`src/rtl/dec_scan_if.sv`:
```
// dec_scan_if: handshake bundle between a select source, the decoder and the
// consumer of the decoded lines.
//   in_valid / in_ready / in_sel : request side (index to decode)
//   out_valid / out_ready        : output handshake
//   y                            : decoded lines (N_OUT wide)
//   idx                          : index currently held in y
// Modports:
//   master : the environment (drives requests, takes outputs)
//   slave  : the decoder itself
interface dec_scan_if #(
  parameter int SEL_W = 4,
  parameter int N_OUT = 10
);
  logic             in_valid;
  logic             in_ready;
  logic [SEL_W-1:0] in_sel;
  logic             out_valid;
  logic             out_ready;
  logic [N_OUT-1:0] y;
  logic [SEL_W-1:0] idx;

  modport master (
    output in_valid, in_sel, out_ready,
    input  in_ready, out_valid, y, idx
  );

  modport slave (
    input  in_valid, in_sel, out_ready,
    output in_ready, out_valid, y, idx
  );
endinterface

```
`src/rtl/dec_scan.sv`:
```
// dec_scan: registered N-of-2^SEL_W select decoder with valid/ready handshake
// and an optional autonomous scan mode.
// Ports:
//   clk   : clock, all state changes on the rising edge
//   rst   : synchronous active-high reset
//   mode  : 0 = direct decode, 1 = scan (only with DEC_SCAN_EN)
//   bus   : dec_scan_if.slave (in_valid/in_ready/in_sel, out_valid/out_ready,
//           y, idx)
//   err   : sticky flag, set when an index >= N_OUT is decoded
// Configuration macro: DEC_SCAN_EN builds the SCAN state, the scan/dwell
// counters and the mode input. Without it the block is a plain decoder and
// DWELL is accepted but unused.
module dec_scan #(
  parameter int SEL_W      = 4,
  parameter int N_OUT      = 10,
  parameter int ACTIVE_LOW = 1,
  parameter int DWELL      = 4
) (
  input  logic     clk,
  input  logic     rst,
  input  logic     mode,
  dec_scan_if.slave bus,
  output logic     err
);

  localparam logic [N_OUT-1:0] INACTIVE = {N_OUT{ACTIVE_LOW != 0}};

  typedef enum logic {DIRECT, SCAN} state_t;

  state_t           state;
  logic [N_OUT-1:0] y_q;
  logic [SEL_W-1:0] idx_q;
  logic             out_valid_q;
  logic             load_ok;
  logic             in_ready_c;

  // One-hot (or one-cold) decode; indices past N_OUT leave every line inactive.
  function automatic logic [N_OUT-1:0] decode(input logic [SEL_W-1:0] sel);
    logic [N_OUT-1:0] hot;
    hot = '0;
    for (int i = 0; i < N_OUT; i++) begin
      if (int'(sel) == i) hot[i] = 1'b1;
    end
    return (ACTIVE_LOW != 0) ? ~hot : hot;
  endfunction

  function automatic logic out_of_range(input logic [SEL_W-1:0] sel);
    return int'(sel) >= N_OUT;
  endfunction

  // The output register can take a new word when empty or being drained.
  assign load_ok = !out_valid_q || bus.out_ready;

`ifdef DEC_SCAN_EN
  localparam int DW = (DWELL > 1) ? $clog2(DWELL) : 1;
  localparam logic [DW-1:0]    DWELL_MAX = DW'(DWELL - 1);
  localparam logic [SEL_W-1:0] SCAN_MAX  = SEL_W'(N_OUT - 1);

  logic [SEL_W-1:0] scan_cnt;
  logic [DW-1:0]    dwell_cnt;

  // A pending mode=1 in DIRECT wins over a concurrent request.
  assign in_ready_c = !rst && load_ok && (state == DIRECT) && !mode;
`else
  localparam int unused_dwell = DWELL;
  logic unused_mode;
  assign unused_mode = mode;

  assign in_ready_c = !rst && load_ok;
`endif

  assign bus.in_ready  = in_ready_c;
  assign bus.y         = y_q;
  assign bus.idx       = idx_q;
  assign bus.out_valid = out_valid_q;

  always_ff @(posedge clk) begin
    if (rst) begin
      state       <= DIRECT;
      y_q         <= INACTIVE;
      idx_q       <= '0;
      out_valid_q <= 1'b0;
      err         <= 1'b0;
`ifdef DEC_SCAN_EN
      scan_cnt    <= '0;
      dwell_cnt   <= '0;
`endif
    end else begin
      case (state)
        DIRECT: begin
          if (bus.in_valid && in_ready_c) begin
            y_q         <= decode(bus.in_sel);
            idx_q       <= bus.in_sel;
            out_valid_q <= 1'b1;
            if (out_of_range(bus.in_sel)) err <= 1'b1;
          end else if (bus.out_ready) begin
            out_valid_q <= 1'b0;
          end
`ifdef DEC_SCAN_EN
          if (mode) begin
            state     <= SCAN;
            scan_cnt  <= '0;
            dwell_cnt <= '0;
          end
`endif
        end
`ifdef DEC_SCAN_EN
        SCAN: begin
          if (!mode) begin
            // Leaving scan: a held word stays until the consumer takes it.
            state     <= DIRECT;
            scan_cnt  <= '0;
            dwell_cnt <= '0;
            if (bus.out_ready) out_valid_q <= 1'b0;
          end else if (dwell_cnt == DWELL_MAX && load_ok) begin
            y_q         <= decode(scan_cnt);
            idx_q       <= scan_cnt;
            out_valid_q <= 1'b1;
            scan_cnt    <= (scan_cnt == SCAN_MAX) ? '0 : scan_cnt + 1'b1;
            dwell_cnt   <= '0;
          end else begin
            // Saturating dwell: a stall stretches the current slot.
            if (dwell_cnt != DWELL_MAX) dwell_cnt <= dwell_cnt + 1'b1;
            if (bus.out_ready) out_valid_q <= 1'b0;
          end
        end
`endif
        default: state <= DIRECT;
      endcase
    end
  end

endmodule

```
`src/flat_wrapper.sv`:
```
// flat-port wrapper written by rule: the top's interface ports become plain ports
module dec_scan_flat 
#(
  parameter int SEL_W      = 4,
  parameter int N_OUT      = 10,
  parameter int ACTIVE_LOW = 1,
  parameter int DWELL      = 4
)
  (clk, rst, mode, err, bus_in_valid, bus_in_sel, bus_out_ready, bus_in_ready, bus_out_valid, bus_y, bus_idx);
  dec_scan_if #(.SEL_W(SEL_W), .N_OUT(N_OUT)) bus_i ();
  input  logic clk;
  input  logic rst;
  input  logic mode;
  output logic err;
  input wire logic [$bits(bus_i.in_valid)-1:0] bus_in_valid;
  input wire logic [$bits(bus_i.in_sel)-1:0] bus_in_sel;
  input wire logic [$bits(bus_i.out_ready)-1:0] bus_out_ready;
  output wire logic [$bits(bus_i.in_ready)-1:0] bus_in_ready;
  output wire logic [$bits(bus_i.out_valid)-1:0] bus_out_valid;
  output wire logic [$bits(bus_i.y)-1:0] bus_y;
  output wire logic [$bits(bus_i.idx)-1:0] bus_idx;
  assign bus_i.in_valid = bus_in_valid;
  assign bus_i.in_sel = bus_in_sel;
  assign bus_i.out_ready = bus_out_ready;
  assign bus_in_ready = bus_i.in_ready;
  assign bus_out_valid = bus_i.out_valid;
  assign bus_y = bus_i.y;
  assign bus_idx = bus_i.idx;
  dec_scan #(.SEL_W(SEL_W), .N_OUT(N_OUT), .ACTIVE_LOW(ACTIVE_LOW), .DWELL(DWELL)) u_core (.clk(clk), .rst(rst), .mode(mode), .bus(bus_i), .err(err));
endmodule
```
`config.mk`:
```
export PLATFORM = asap7
export DESIGN_NAME = dec_scan_flat
export DESIGN_NICKNAME = d
export VERILOG_FILES = /design/src/rtl/dec_scan_if.sv /design/src/rtl/dec_scan.sv /design/src/flat_wrapper.sv
export SDC_FILE = /design/constraint.sdc
export NUM_CORES = 1
export LEC_CHECK = 0
export BUFFER_PORTS_ARGS = -buffer_cell BUFx2_ASAP7_75t_R
export CORE_MARGIN = 1
export CORE_UTILIZATION = 25
export CORNER = BC
export DETAILED_ROUTE_END_ITERATION = 10
export GPL_TIMING_DRIVEN = 0
export PLACE_DENSITY = 0.5
export SETUP_SLACK_MARGIN = 30.0
export SLEW_MARGIN = 40
export SYNTH_ARGS = -nofsm -noshare
export SYNTH_HDL_FRONTEND = slang
export SYNTH_SLANG_ARGS = --single-unit
```
`constraint.sdc`:
```
# times in ps, capacitances in fF
create_clock -name clk -period 160 [get_ports clk]
set_input_delay 16 -clock clk [delete_from_list [all_inputs] [get_ports clk]]
set_output_delay 16 -clock clk [all_outputs]
set_load 5 [all_outputs]
```
After elaboration in Yosys (flattened, before gate mapping)
Cells that the tools add are included.
Widths: inputs -> output; s select.
{ "word_totals": {"word_cells": 55, "register_bits": 16, "input_bits": 9, "out_inout_bits": 17} }
{ "op_classes": {"mux": 32, "magnitude_cmp": 1, "bitwise": 1, "eq_ne": 9, "n_reduce_logical": 8} }
{ "op_table": {"columns": ["operator", "count"], "rows": [
  ["$mux 1", 32],
  ["$eq 4x4->1 const B", 6],
  ["$not 10->10", 1],
  ["$eq 4x3->1 const B", 2],
  ["$eq 4x2->1 const B", 1],
  ["$ge 4x4->1 const B", 1],
  ["$logic_not 4->1", 1],
  ["$logic_and 1x1->1", 2],
  ["$logic_not 1->1", 2],
  ["$reduce_and 2->1", 1],
  ["$reduce_bool 2->1", 1],
  ["$logic_or 1x1->1", 1]
]} }

Logic depth before layout (Yosys ltp)
Gate-level depths: netlist of the first run.
{ "logic_depth": {"ltp_word": 7, "ltp_mapped": 5, "mapped_depth_nobuf": 3} }

Worst setup path after synthesis of the first run
OpenSTA, ideal clock, no wires.
{ "synth_path": {"path_type": "reg2reg", "startpoint": "reg u_core.out_valid_q (netlist: u_core.bus.out_valid)", "endpoint": "reg u_core.y_q[2] (netlist: u_core.bus.y[2])", "path_stages_with_launch": 5, "n_path_buf": 1, "path_slack_ps": 27.1, "setup_ps": 15.3, "t_required_ps": 144.7, "synth_period_minus_slack_ps": 132.9, "arrival_time_ps": 117.6, "path_cell_list": "DFFHQNx1 NOR2x2 BUFx2 OA211x2 AOI21x1"} }
{ "synth_between": {"elab_chain_cells": 4} }
{ "synth_rtl": {"columns": ["item", "line", "text"], "rows": [
  ["from (decl)", "dec_scan.sv:33", "logic out_valid_q;"],
  ["from (signal assigned)", "dec_scan.sv:82", "out_valid_q <= 1'b0;"],
  ["from (signal assigned)", "dec_scan.sv:94", "out_valid_q <= 1'b1;"],
  ["from (signal assigned)", "dec_scan.sv:97", "out_valid_q <= 1'b0;"],
  ["$logic_not 1->1", "dec_scan.sv:52", "assign load_ok = !out_valid_q || bus.out_ready;"],
  ["$logic_or 1x1->1", "dec_scan.sv:52", null],
  ["$logic_and 1x1->1", "dec_scan.sv:69", "assign in_ready_c = !rst && load_ok;"],
  ["$logic_and 1x1->1", "dec_scan.sv:91", "if (bus.in_valid && in_ready_c) begin"],
  ["to (signal assigned)", "dec_scan.sv:92", "y_q <= decode(bus.in_sel);"],
  ["to (decl)", "dec_scan.sv:31", "logic [N_OUT-1:0] y_q;"]
]} }
No other way between the ends.
A chain may end at the register's enable or synchronous reset.

Worst setup path after layout of the first run
{ "layout_path": {"startpoint": "reg u_core.out_valid_q (netlist: u_core.bus.out_valid)", "endpoint": "out bus_in_ready"} }
{ "layout_between": {"elab_chain_cells": 3} }
{ "layout_rtl": {"columns": ["item", "line", "text"], "rows": [
  ["$logic_not 1->1", "dec_scan.sv:52", null],
  ["$logic_or 1x1->1", "dec_scan.sv:52", null],
  ["$logic_and 1x1->1", "dec_scan.sv:69", null],
  ["to (decl)", "flat_wrapper.sv:18", "output wire logic [$bits(bus_i.in_ready)-1:0] bus_in_ready;"]
]} }
No other way between the ends.

==> results of run 1 <==
## worst min path at each step
stage                        from                    to  cells past startpoint
CTS                 bus_in_sel[3]     u_core.bus.idx[3]                      2
global placement     bus_in_valid  u_core.bus.out_valid                      2
floorplan           bus_in_sel[0]     u_core.bus.idx[0]                      1
global route        bus_in_sel[3]     u_core.bus.idx[3]                      2
finish              bus_in_sel[3]     u_core.bus.idx[3]                      2
detailed placement   bus_in_valid  u_core.bus.out_valid                      2
## timing repair
item,in CTS,in global routing
hold buffers,1,0
pin swaps,1,1
setup buffers,4,1
resized for setup,5,10
endpoints found under the hold margin,1,0
setup endpoints to repair,9,17
cloned,1,0
## placed cells by master (no fill, tap or decap)
master,netlist,final
BUFx12f,1,2
AOI21x1,10,10
AO32x1,1,1
AND3x1,3,3
NOR2x2,1,2
OR4x1,1,1
OA211x2,15,15
OA21x2,1,1
BUFx3,0,4
INVx4,1,1
BUFx6f,1,5
AND4x1,6,6
AO21x1,4,4
NOR2x1,2,1
INVx1,22,21
DFFHQNx1,16,16
INVx2,0,1
BUFx2,4,28
OR2x2,1,1
## final cells by class
| type | count | area, um2 | area share (%) |
|---|---|---|---|
| Buffer | 6 | 0.773 | 4.92 |
| Clock buffer | 3 | 0.219 | 1.39 |
| Inverter | 23 | 1.06 | 6.78 |
| Multi-Input combinational cell | 45 | 4.93 | 31.4 |
| Sequential cell | 16 | 4.67 | 29.7 |
| Tap cell | 48 | 1.40 | 8.91 |
| Timing Repair Buffer | 30 | 2.65 | 16.9 |
## routing by layer
metal | wire length (um) | part of all wire, % | global-route usage, %
M2 | 101 | 41 | 9.00
M3 | 110 | 45 | 7.79
M4 | 18 | 7.3 | 1.29
M5 | 16 | 6.5 | 2.81
M6 | 0 | 0 | 0
M7 | 0 | 0 | 0
## kinds of logic after synthesis
logic type | Yosys count
buf+inv | 29
compound gates | 31
flops | 16
simple gates | 14
## sequential cells by signal (all words and copies together), names as in the netlist
register and flops:
u_core.bus.idx 4, u_core.bus.out_valid 1, u_core.bus.y 10, u_core.err 1
## power by group
group,total (mW),switching (mW),internal [mW],leakage (nW)
logic,0.0694,0.0383,0.0310,8.25
registers,0.158,0.00222,0.156,2.22
clock network,0.0719,0.0463,0.0256,0.130
total,0.299,0.0868,0.213,10.6
==> metrics.md, run 1 <==
| Metric | Value |
|---|---|
| Register bit total from synthesis | `16` |
| Final Instance Area | `15.7 um2` |
| Placed cell count | `around 160` |
| Fillers | `about 220` |
| Max-slew violations | `0` |
| WP buf/inv | `2` |
| Sequential share of the synthesized area | `41.3%` |
| Clock Latency Late Sink | `32 ps` |
| Worst r2r dst | `u_core.bus.y[2]` |
| Syn_nets | `99` |
| Max Clock Freq | `slightly below 7 GHz` |
| Detailed-route via count | `899` |
| HPWL after DPL | `around 180 um` |
| Post-synthesis xor/xnor area fraction | `0%` |
| Top FF cell, synth | `DFFHQNx1` |
| First-pass GRT wire length | `~400 um` |
| Largest delay contributor family on the critical path | `flip-flops` |
| Die width | `about 8.7 um` |
| Fin worst setup slack | `15.7 ps` |
| Leakage | `10.6 nW` |
| Largest family of logic cells by synthesized area | `compound AO/OA/AOI/OAI gates` |
| CTS tree | `built` |
| Max incr delay on CP | `47 ps` |
| Row count | `24` |
| Core Util, Final | `between 30% and 40%` |
| ANT cells | `0` |
| Crit. Startpoint | `u_core.bus.out_valid` |
| Status | `completed` |
| Simple-gate area share of the yosys netlist | `12.3%` |
| Pwr dens | `about 19000 nW/um2` |
| Worst-path clk slew | `between 20 and 25 ps` |
| FF-to-FF setup slack | `22 ps` |
| Routability cong. | `about 0.48` |
| Worst hold margin | `around 3.8 ps` |
| Post-synthesis cell type count | `17` |
| Endpoint type of the worst setup path | `output port` |
| Top-area cell type share of the netlist area | `between 40% and 50%` |
| DP Area | `roughly 14 um2` |
| Crit Path Max Fanout | `2` |
| Core Region | `about 43 um2` |
| Routed length per instance | `approximately 1.4 um` |
| Share of layout cells above drive strength 1 | `between 40% and 50%` |
| Layout overhead on the synthesized area | `39.1%` |
| Residual DRC count | `0` |
| Antenna-violating nets left | `0` |
| Initial drt markers | `14` |
| Die Area | `around 76 um2` |
| Total power | `299 uW` |
| Ports | `26` |
| Fin crit period | `144 ps` |
| Setup_tns | `0 ps` |
| Post-synth ARST share | `0%` |
| Final setup fails | `0` |
| Largest net degree at the start of global routing | `11` |
| Final Hold Viols | `0` |
| Area fraction in compound gates after synthesis | `between 30% and 40%` |
| Longest Clk Path Bufs | `2` |
| Cell count after synthesis | `90` |
| Crit path launch type | `register` |
| CP Capture Point | `bus_in_ready` |
| HP Class | `in2reg` |
| Kind of critical path | `reg2out` |
| Grt total ovfl | `0` |
| Netlist Area Pre-Place | `approximately 11 um2` |
| DR vias/cell | `5.26` |
| R2r worst-path depth | `5` |
| Worst Path Required | `about 140 ps` |
| Post-synth top cells | `INVx1, DFFHQNx1, OA211x2` |
| IO Port Bufs | `23` |
| Slowest CP cell | `DFFHQNx1` |
| Total Routing Usage GR | `under 10%` |
| Nets | `134` |
| Max-Cap Viols | `0` |
| Skew final | `2.13 ps` |
| Crit path depth | `4` |
| Least-Margin Pin Slew | `~28 ps` |
| Maximum vdd drop | `around 0.0024 V` |
| YS warnings | `1` |
| Starting Density | `between 20% and 30%` |
| DP Worst Slack | `23.7 ps` |
| Adder-cell share of the synthesized area | `0%` |
| Vias in the first global route | `just under 900` |
| Final std cells w/o fill | `between 150 and 200` |
| RSZ-0062 raised after global routing | `true` |
| Critical-path cell list | `NOR2x2 > BUFx6f > NOR2x2 > BUFx6f` |
| Most common cell in the synthesized netlist | `INVx1` |
| Root buffer cell | `BUFx2` |
| Pre-Repair DR Iteration Count | `2` |
| CTS H-tree depth | `1` |
| Avg Cell Area, Syn | `between 0.1 and 0.15 um2` |
| Sink Count | `16` |
| Cell accounting for the most synthesized area | `DFFHQNx1` |
| Wirelength, routed | `~250 um` |
| Area contributors post-synth | `DFFHQNx1, OA211x2, AOI21x1` |
| Die height | `between 8 and 9 um` |
| Slew margin rel. | `about 91%` |
| CP Data Arrival Time | `128 ps` |
| Crit share post-route | `~90%` |
| R2R Path Start | `u_core.bus.out_valid` |
| CTS buffer count | `3` |
Note: power is estimated with default switching activity, not from simulation.
==> run 2, diff against run 1 <==
==> constraint.sdc (replaced) <==
# times in ps, capacitances in fF
create_clock -name clk -period 154 [get_ports clk]
set_input_delay 15.4 -clock clk [delete_from_list [all_inputs] [get_ports clk]]
set_output_delay 15.4 -clock clk [all_outputs]
set_load 5 [all_outputs]
==> run 2 against run 1 <==
  * Sequential cell count stayed put
  * Worst setup slack got worse by 4.2 ps
  * Core utilization down 0.81 points
==> metrics.md, run 2 (synthesis results as in run 1) <==
| Metric | Value |
|---|---|
| Vias in the first global route | `845 (was 880)` |
| CP Data Arrival Time | `127 ps (was 128 ps)` |
| Status | `completed (unchanged)` |
| WP buf/inv | `2 (unchanged)` |
| Root buffer cell | `BUFx2 (unchanged)` |
| Nets | `132 (was 134)` |
| Share of layout cells above drive strength 1 | `47.1% (was 48.8%)` |
| DR WL M3 | `102 um (was 110 um)` |
| Final setup fails | `0 (unchanged)` |
| Pre-Repair DR Iteration Count | `2 (unchanged)` |
| Crit path depth | `4 (unchanged)` |
| Sink Count | `16 (unchanged)` |
| Number of flip-flops in the largest register | `10 (unchanged)` |
| CP Capture Point | `bus_in_ready (unchanged)` |
| Row count | `24 (unchanged)` |
| FF-to-FF setup slack | `16 ps (was 22 ps)` |
| Grt total ovfl | `0 (unchanged)` |
| Most frequent cells in the layout | `BUFx2, INVx1, DFFHQNx1 (unchanged)` |
| Die Area | `76.0 um2 (unchanged)` |
| Routed length per instance | `1.42 um (was 1.44 um)` |
| Fin crit period | `approximately 140 ps` |
| Leakage | `10.2 nW (was 10.6 nW)` |
| Wirelength, routed | `240 um (was 247 um)` |
| HPWL after DPL | `176 um (was 179 um)` |
| Maximum vdd drop | `0.00278 V (was 0.00236 V)` |
| Starting Density | `26.2% (unchanged)` |
| Total Routing Usage GR | `4.21% (was 4.25%)` |
| Max-Cap Viols | `0 (unchanged)` |
| Pwr dens | `20000 nW/um2 (was 19100 nW/um2)` |
| Crit Path Max Fanout | `2 (unchanged)` |
| Largest delay contributor family on the critical path | `flip-flops (unchanged)` |
| Critical-path cell list | `NOR2x2 > BUFx6f > NOR2x1 > BUFx3 (was NOR2x2 > BUFx6f > NOR2x2 > BUFx6f)` |
| R2r worst-path depth | `5 (unchanged)` |
| Residual DRC count | `0 (unchanged)` |
| Detailed-route via count | `863 (was 899)` |
| Placed cell count | `161 (unchanged)` |
| Final Hold Viols | `0 (unchanged)` |
| RSZ-0062 raised after global routing | `true (unchanged)` |
| Layout overhead on the synthesized area | `36.0% (was 39.1%)` |
| R2R Path Start | `u_core.bus.out_valid (unchanged)` |
| Largest net degree at the start of global routing | `11 (unchanged)` |
| Setup_tns | `0 ps (unchanged)` |
| Max Clock Freq | `7.02 GHz` |
| Core Region | `43.0 um2 (unchanged)` |
| Slowest CP cell | `DFFHQNx1 (unchanged)` |
| Max incr delay on CP | `47 ps (about the same)` |
| HP Class | `in2reg (unchanged)` |
| CTS tree | `built (unchanged)` |
| Worst r2r dst | `u_core.bus.y[5] (was u_core.bus.y[2])` |
| Endpoint type of the worst setup path | `output port (unchanged)` |
| Die height | `8.72 um (unchanged)` |
| Max-slew violations | `0 (unchanged)` |
| CTS H-tree depth | `1 (unchanged)` |
| Kind of critical path | `reg2out (unchanged)` |
| Clock Latency Late Sink | `31 ps (was 32 ps)` |
| Crit share post-route | `~90%` |
| Longest Clk Path Bufs | `2 (unchanged)` |
| Initial drt markers | `49 (was 14)` |
| Die width | `8.72 um (unchanged)` |
| DR vias/cell | `5.11 (was 5.26)` |
| ANT cells | `0 (unchanged)` |
| Ports | `26 (unchanged)` |
| Crit. Startpoint | `u_core.bus.out_valid (unchanged)` |
| Worst Path Required | `139 ps (was 144 ps)` |
| Worst-path clk slew | `20 ps (about the same)` |
| Routability cong. | `0.476 (was 0.482)` |
| CTS buffer count | `3 (unchanged)` |
| Slew margin rel. | `91.5% (was 91.2%)` |
| M4 WL | `14 um (was 18 um)` |
| Least-Margin Pin Slew | `27.1 ps (was 28.2 ps)` |
| First-pass GRT wire length | `406 um (was 404 um)` |
| Final std cells w/o fill | `169 (was 171)` |
| Crit path launch type | `register (unchanged)` |
| M2 wire length | `100 um (was 101 um)` |
| IO Port Bufs | `23 (unchanged)` |
| Most common cell after layout, fill and taps aside | `BUFx2 (unchanged)` |
| Skew final | `1.67 ps (was 2.13 ps)` |
| Antenna-violating nets left | `0 (unchanged)` |
run 2: worst min path at each step:
stage	slack (ps)	from	end	depth (start not counted)
after floorplan	19	bus_in_sel[0]	u_core.bus.idx[0]	1
after global placement	35	bus_in_valid	u_core.bus.out_valid	2
after detailed placement	35	bus_in_valid	u_core.bus.out_valid	2
after CTS	3	bus_in_sel[3]	u_core.bus.idx[3]	2
after global routing	2	bus_in_sel[0]	u_core.bus.idx[0]	2
final	2	bus_in_sel[0]	u_core.bus.idx[0]	2
run 2: per-stage QoR:
stage	util [%]	hold WS, ps	worst slack (ps)	instance area [um2]	power, mW
floorplan	-	19.0	30.0	11.4	0.213
global placement	33.5	35.0	23.2	14.4	0.231
detailed placement	33.5	35.2	22.6	14.4	0.231
CTS	35.7	2.65	8.12	15.4	0.309
global route	35.7	1.60	5.36	15.4	0.316
finish	35.7	2.45	11.5	15.4	0.307
run 2: report_power, final:
part           internal [mW]  switching, mW
logic                 0.0295         0.0386
registers              0.162        0.00222
clock network         0.0266         0.0477
run 2: metal layers:
layer | part of all wire (%) | global-route usage (%)
M6 | 0 | 0
M3 | 43 | 6.80
M7 | 0 | 0
M2 | 42 | 9.44
M4 | 5.8 | 1.02
M5 | 10 | 3.65
run 2: layout make-up:
| type | count | area [um2] |
|---|---|---|
| sequential | 16 | 4.67 |
| timing repair buffer | 28 | 2.36 |
| multi-input combinational | 45 | 4.87 |
| buffer | 6 | 0.773 |
| inverter | 23 | 1.06 |
| fill | 234 | 27.7 |
| tap | 48 | 1.40 |
| clock buffer | 3 | 0.219 |
run 2: timing repair:
item / in CTS / in global routing
gates resized for setup: 8 / 0
setup buffers: 3 / 0
hold endpoints to repair: 1 / 0
endpoints found under the setup margin: 10 / 17
hold buffers: 1 / 0
cloned: 1 / 0
pin swaps: 1 / 5
==> run 3, diff against run 2 <==
--- a/config.mk
+++ b/config.mk
@@ -6,12 +6,12 @@
 export NUM_CORES = 1
 export LEC_CHECK = 0
 export BUFFER_PORTS_ARGS = -buffer_cell BUFx2_ASAP7_75t_R
-export CORE_MARGIN = 1
+export CAP_MARGIN = 20
+export CORE_MARGIN = 2
 export CORE_UTILIZATION = 25
 export CORNER = BC
 export DETAILED_ROUTE_END_ITERATION = 10
 export GPL_TIMING_DRIVEN = 0
-export PLACE_DENSITY = 0.5
 export SETUP_SLACK_MARGIN = 30.0
 export SLEW_MARGIN = 40
 export SYNTH_ARGS = -nofsm -noshare
==> run 3 against run 2 <==
  * Worst setup slack hardly changed
  * Register-to-register slack hardly changed
  * Via count rose by 5.6%
  * Worst hold slack hardly changed
  * Non-clock buffer count rose by 2
  * Clock skew is 0.30 ps higher
  * Global-route usage fell by 1.3 points
  * Core utilization rose by 1.1 points
==> metrics.md, run 3 (synthesis results as in run 1) <==
| Metric | Value |
|---|---|
| Max-slew violations | `0 (unchanged)` |
| Nets | `134 (was 132)` |
| Endpoint type of the worst setup path | `output port (unchanged)` |
| M2 wire length | `92 um (was 100 um)` |
| Multi-input gate area | `4.93 um2 (was 4.87 um2)` |
| Leakage | `10.7 nW (was 10.2 nW)` |
| M4 WL | `9 um (was 14 um)` |
| Largest delay contributor family on the critical path | `flip-flops (unchanged)` |
| Fin worst setup slack | `11.5 ps (about the same)` |
| Max incr delay on CP | `47 ps (about the same)` |
| ANT cells | `0 (unchanged)` |
| Core Region | `43.0 um2 (unchanged)` |
| Fin crit period | `142 ps (about the same)` |
| Max-Cap Viols | `0 (unchanged)` |
| Ports | `26 (unchanged)` |
| Final setup fails | `0 (unchanged)` |
| Maximum vdd drop | `0.00313 V (was 0.00278 V)` |
| Initial drt markers | `7 (was 49)` |
| Starting Density | `26.2% (unchanged)` |
| Pwr dens | `20900 nW/um2 (was 20000 nW/um2)` |
| Longest Clk Path Bufs | `2 (unchanged)` |
| DR WL M3 | `129 um (was 102 um)` |
| Die height | `10.7 um (was 8.72 um)` |
| Routability cong. | `0.482 (was 0.476)` |
| Total Routing Usage GR | `2.88% (was 4.21%)` |
| Number of flip-flops in the largest register | `10 (unchanged)` |
| Die Area | `115 um2 (was 76.0 um2)` |
| Pre-Repair DR Iteration Count | `2 (unchanged)` |
| DP Area | `14.4 um2 (unchanged)` |
| RSZ-0062 raised after global routing | `true (unchanged)` |
| Final Instance Area | `15.8 um2 (was 15.4 um2)` |
| Reg area | `4.67 um2 (unchanged)` |
| Max Clock Freq | `7.02 GHz (about the same)` |
| CP Data Arrival Time | `127 ps (about the same)` |
| Row count | `24 (unchanged)` |
| Critical-path cell list | `NOR2x2 > BUFx6f > NOR2x2 > BUFx6f (was NOR2x2 > BUFx6f > NOR2x1 > BUFx3)` |
| Skew final | `1.97 ps (was 1.67 ps)` |
| DP Worst Slack | `22.8 ps (was 22.6 ps)` |
| Final Hold Viols | `0 (unchanged)` |
| HP Class | `in2reg (unchanged)` |
| Most frequent cells in the layout | `BUFx2, INVx1, DFFHQNx1 (unchanged)` |
| Routed length per instance | `1.47 um (was 1.42 um)` |
| Kind of critical path | `reg2out (unchanged)` |
| Wirelength, routed | `252 um (was 240 um)` |
| CTS H-tree depth | `1 (unchanged)` |
| Status | `completed (unchanged)` |
| Largest net degree at the start of global routing | `11 (unchanged)` |
| Share of layout cells above drive strength 1 | `49.2% (was 47.1%)` |
| Fillers | `224 (was 234)` |
| First-pass GRT wire length | `410 um (was 406 um)` |
| Detailed-route via count | `911 (was 863)` |
| Antenna-violating nets left | `0 (unchanged)` |
| HPWL after DPL | `200 um (was 176 um)` |
| Clock Latency Late Sink | `32 ps (was 31 ps)` |
| CTS buffer count | `3 (unchanged)` |
| Sink Count | `16 (unchanged)` |
| Crit Path Max Fanout | `2 (unchanged)` |
| Worst-path clk slew | `21 ps (was 20 ps)` |
| Crit share post-route | `92.5% (about the same)` |
| Residual DRC count | `0 (unchanged)` |
| Most common cell after layout, fill and taps aside | `BUFx2 (unchanged)` |
| Least-Margin Pin Slew | `28.4 ps (was 27.1 ps)` |
| Vias in the first global route | `904 (was 845)` |
| Crit path launch type | `register (unchanged)` |
| Grt total ovfl | `0 (unchanged)` |
| CTS tree | `built (unchanged)` |
| DR vias/cell | `5.30 (was 5.11)` |
| Root buffer cell | `BUFx2 (unchanged)` |
| WP buf/inv | `2 (unchanged)` |
| Layout overhead on the synthesized area | `40.2% (was 36.0%)` |
| Setup_tns | `0 ps (unchanged)` |
| Slowest CP cell | `DFFHQNx1 (unchanged)` |
| Die width | `10.7 um (was 8.72 um)` |
| Worst Path Required | `139 ps (about the same)` |
| Slew margin rel. | `91.1% (was 91.5%)` |
| IO Port Bufs | `23 (unchanged)` |
-- run 3: cell types whose count changed in the layout (fill, tap and decap cells not counted), sizes merged --
cell | previous run | this run
BUF | 37 | 40
-- run 3: final timing paths --
path                   startpoint                end  slack [ps]  cells past startpoint
max          u_core.bus.out_valid       bus_in_ready          12                      4
min                 bus_in_sel[3]  u_core.bus.idx[3]           2                      2
min reg2reg            u_core.err         u_core.err          45                      2
max reg2reg  u_core.bus.out_valid    u_core.bus.y[6]          17                      5
-- run 3: routing by layer --
metal / vias up / share of wire, % / GRT usage, %
M4: 20 / 3.6 / 0.609
M6: 0 / 0 / 0
M5: 0 / 8.3 / 2.17
M1: 373 / - / -
M3: 39 / 51 / 5.78
M2: 479 / 37 / 5.47
M7: - / 0 / 0
-- run 3: through the flow --
step                      util [%]  instances  power, mW  hold slack (ps)
after global placement        33.5        161      0.231             34.9
after detailed placement      33.5        161      0.232             35.2
final                         36.8        172      0.330             2.50
after CTS                     36.4        171      0.330             2.03
after floorplan                  -         90      0.213             19.0
after global routing          36.8        172      0.339             2.11
-- run 3: power breakdown --
group	leakage, nW	switching (mW)	internal, mW	total [mW]
Clock	0.217	0.0518	0.0420	0.0938
Sequential	2.22	0.00230	0.162	0.164
Combinational	8.25	0.0398	0.0322	0.0720
Total	10.7	0.0939	0.236	0.330
-- run 3: what timing repair did --
item,CTS,global route
setup endpoints to repair,11,17
cloned,1,0
resized for setup,11,2
hold endpoints to repair,1,0
pin swaps,1,1
setup buffers,4,1
hold buffers,1,0
-- run 3: cell type report --
class,instances,area share [%]
Clock buffer,4,2.12
Sequential cell,16,29.5
Tap cell,48,8.85
Buffer,6,4.88
Timing Repair Buffer,30,16.8
Multi-Input combinational cell,45,31.2
Inverter,23,6.73
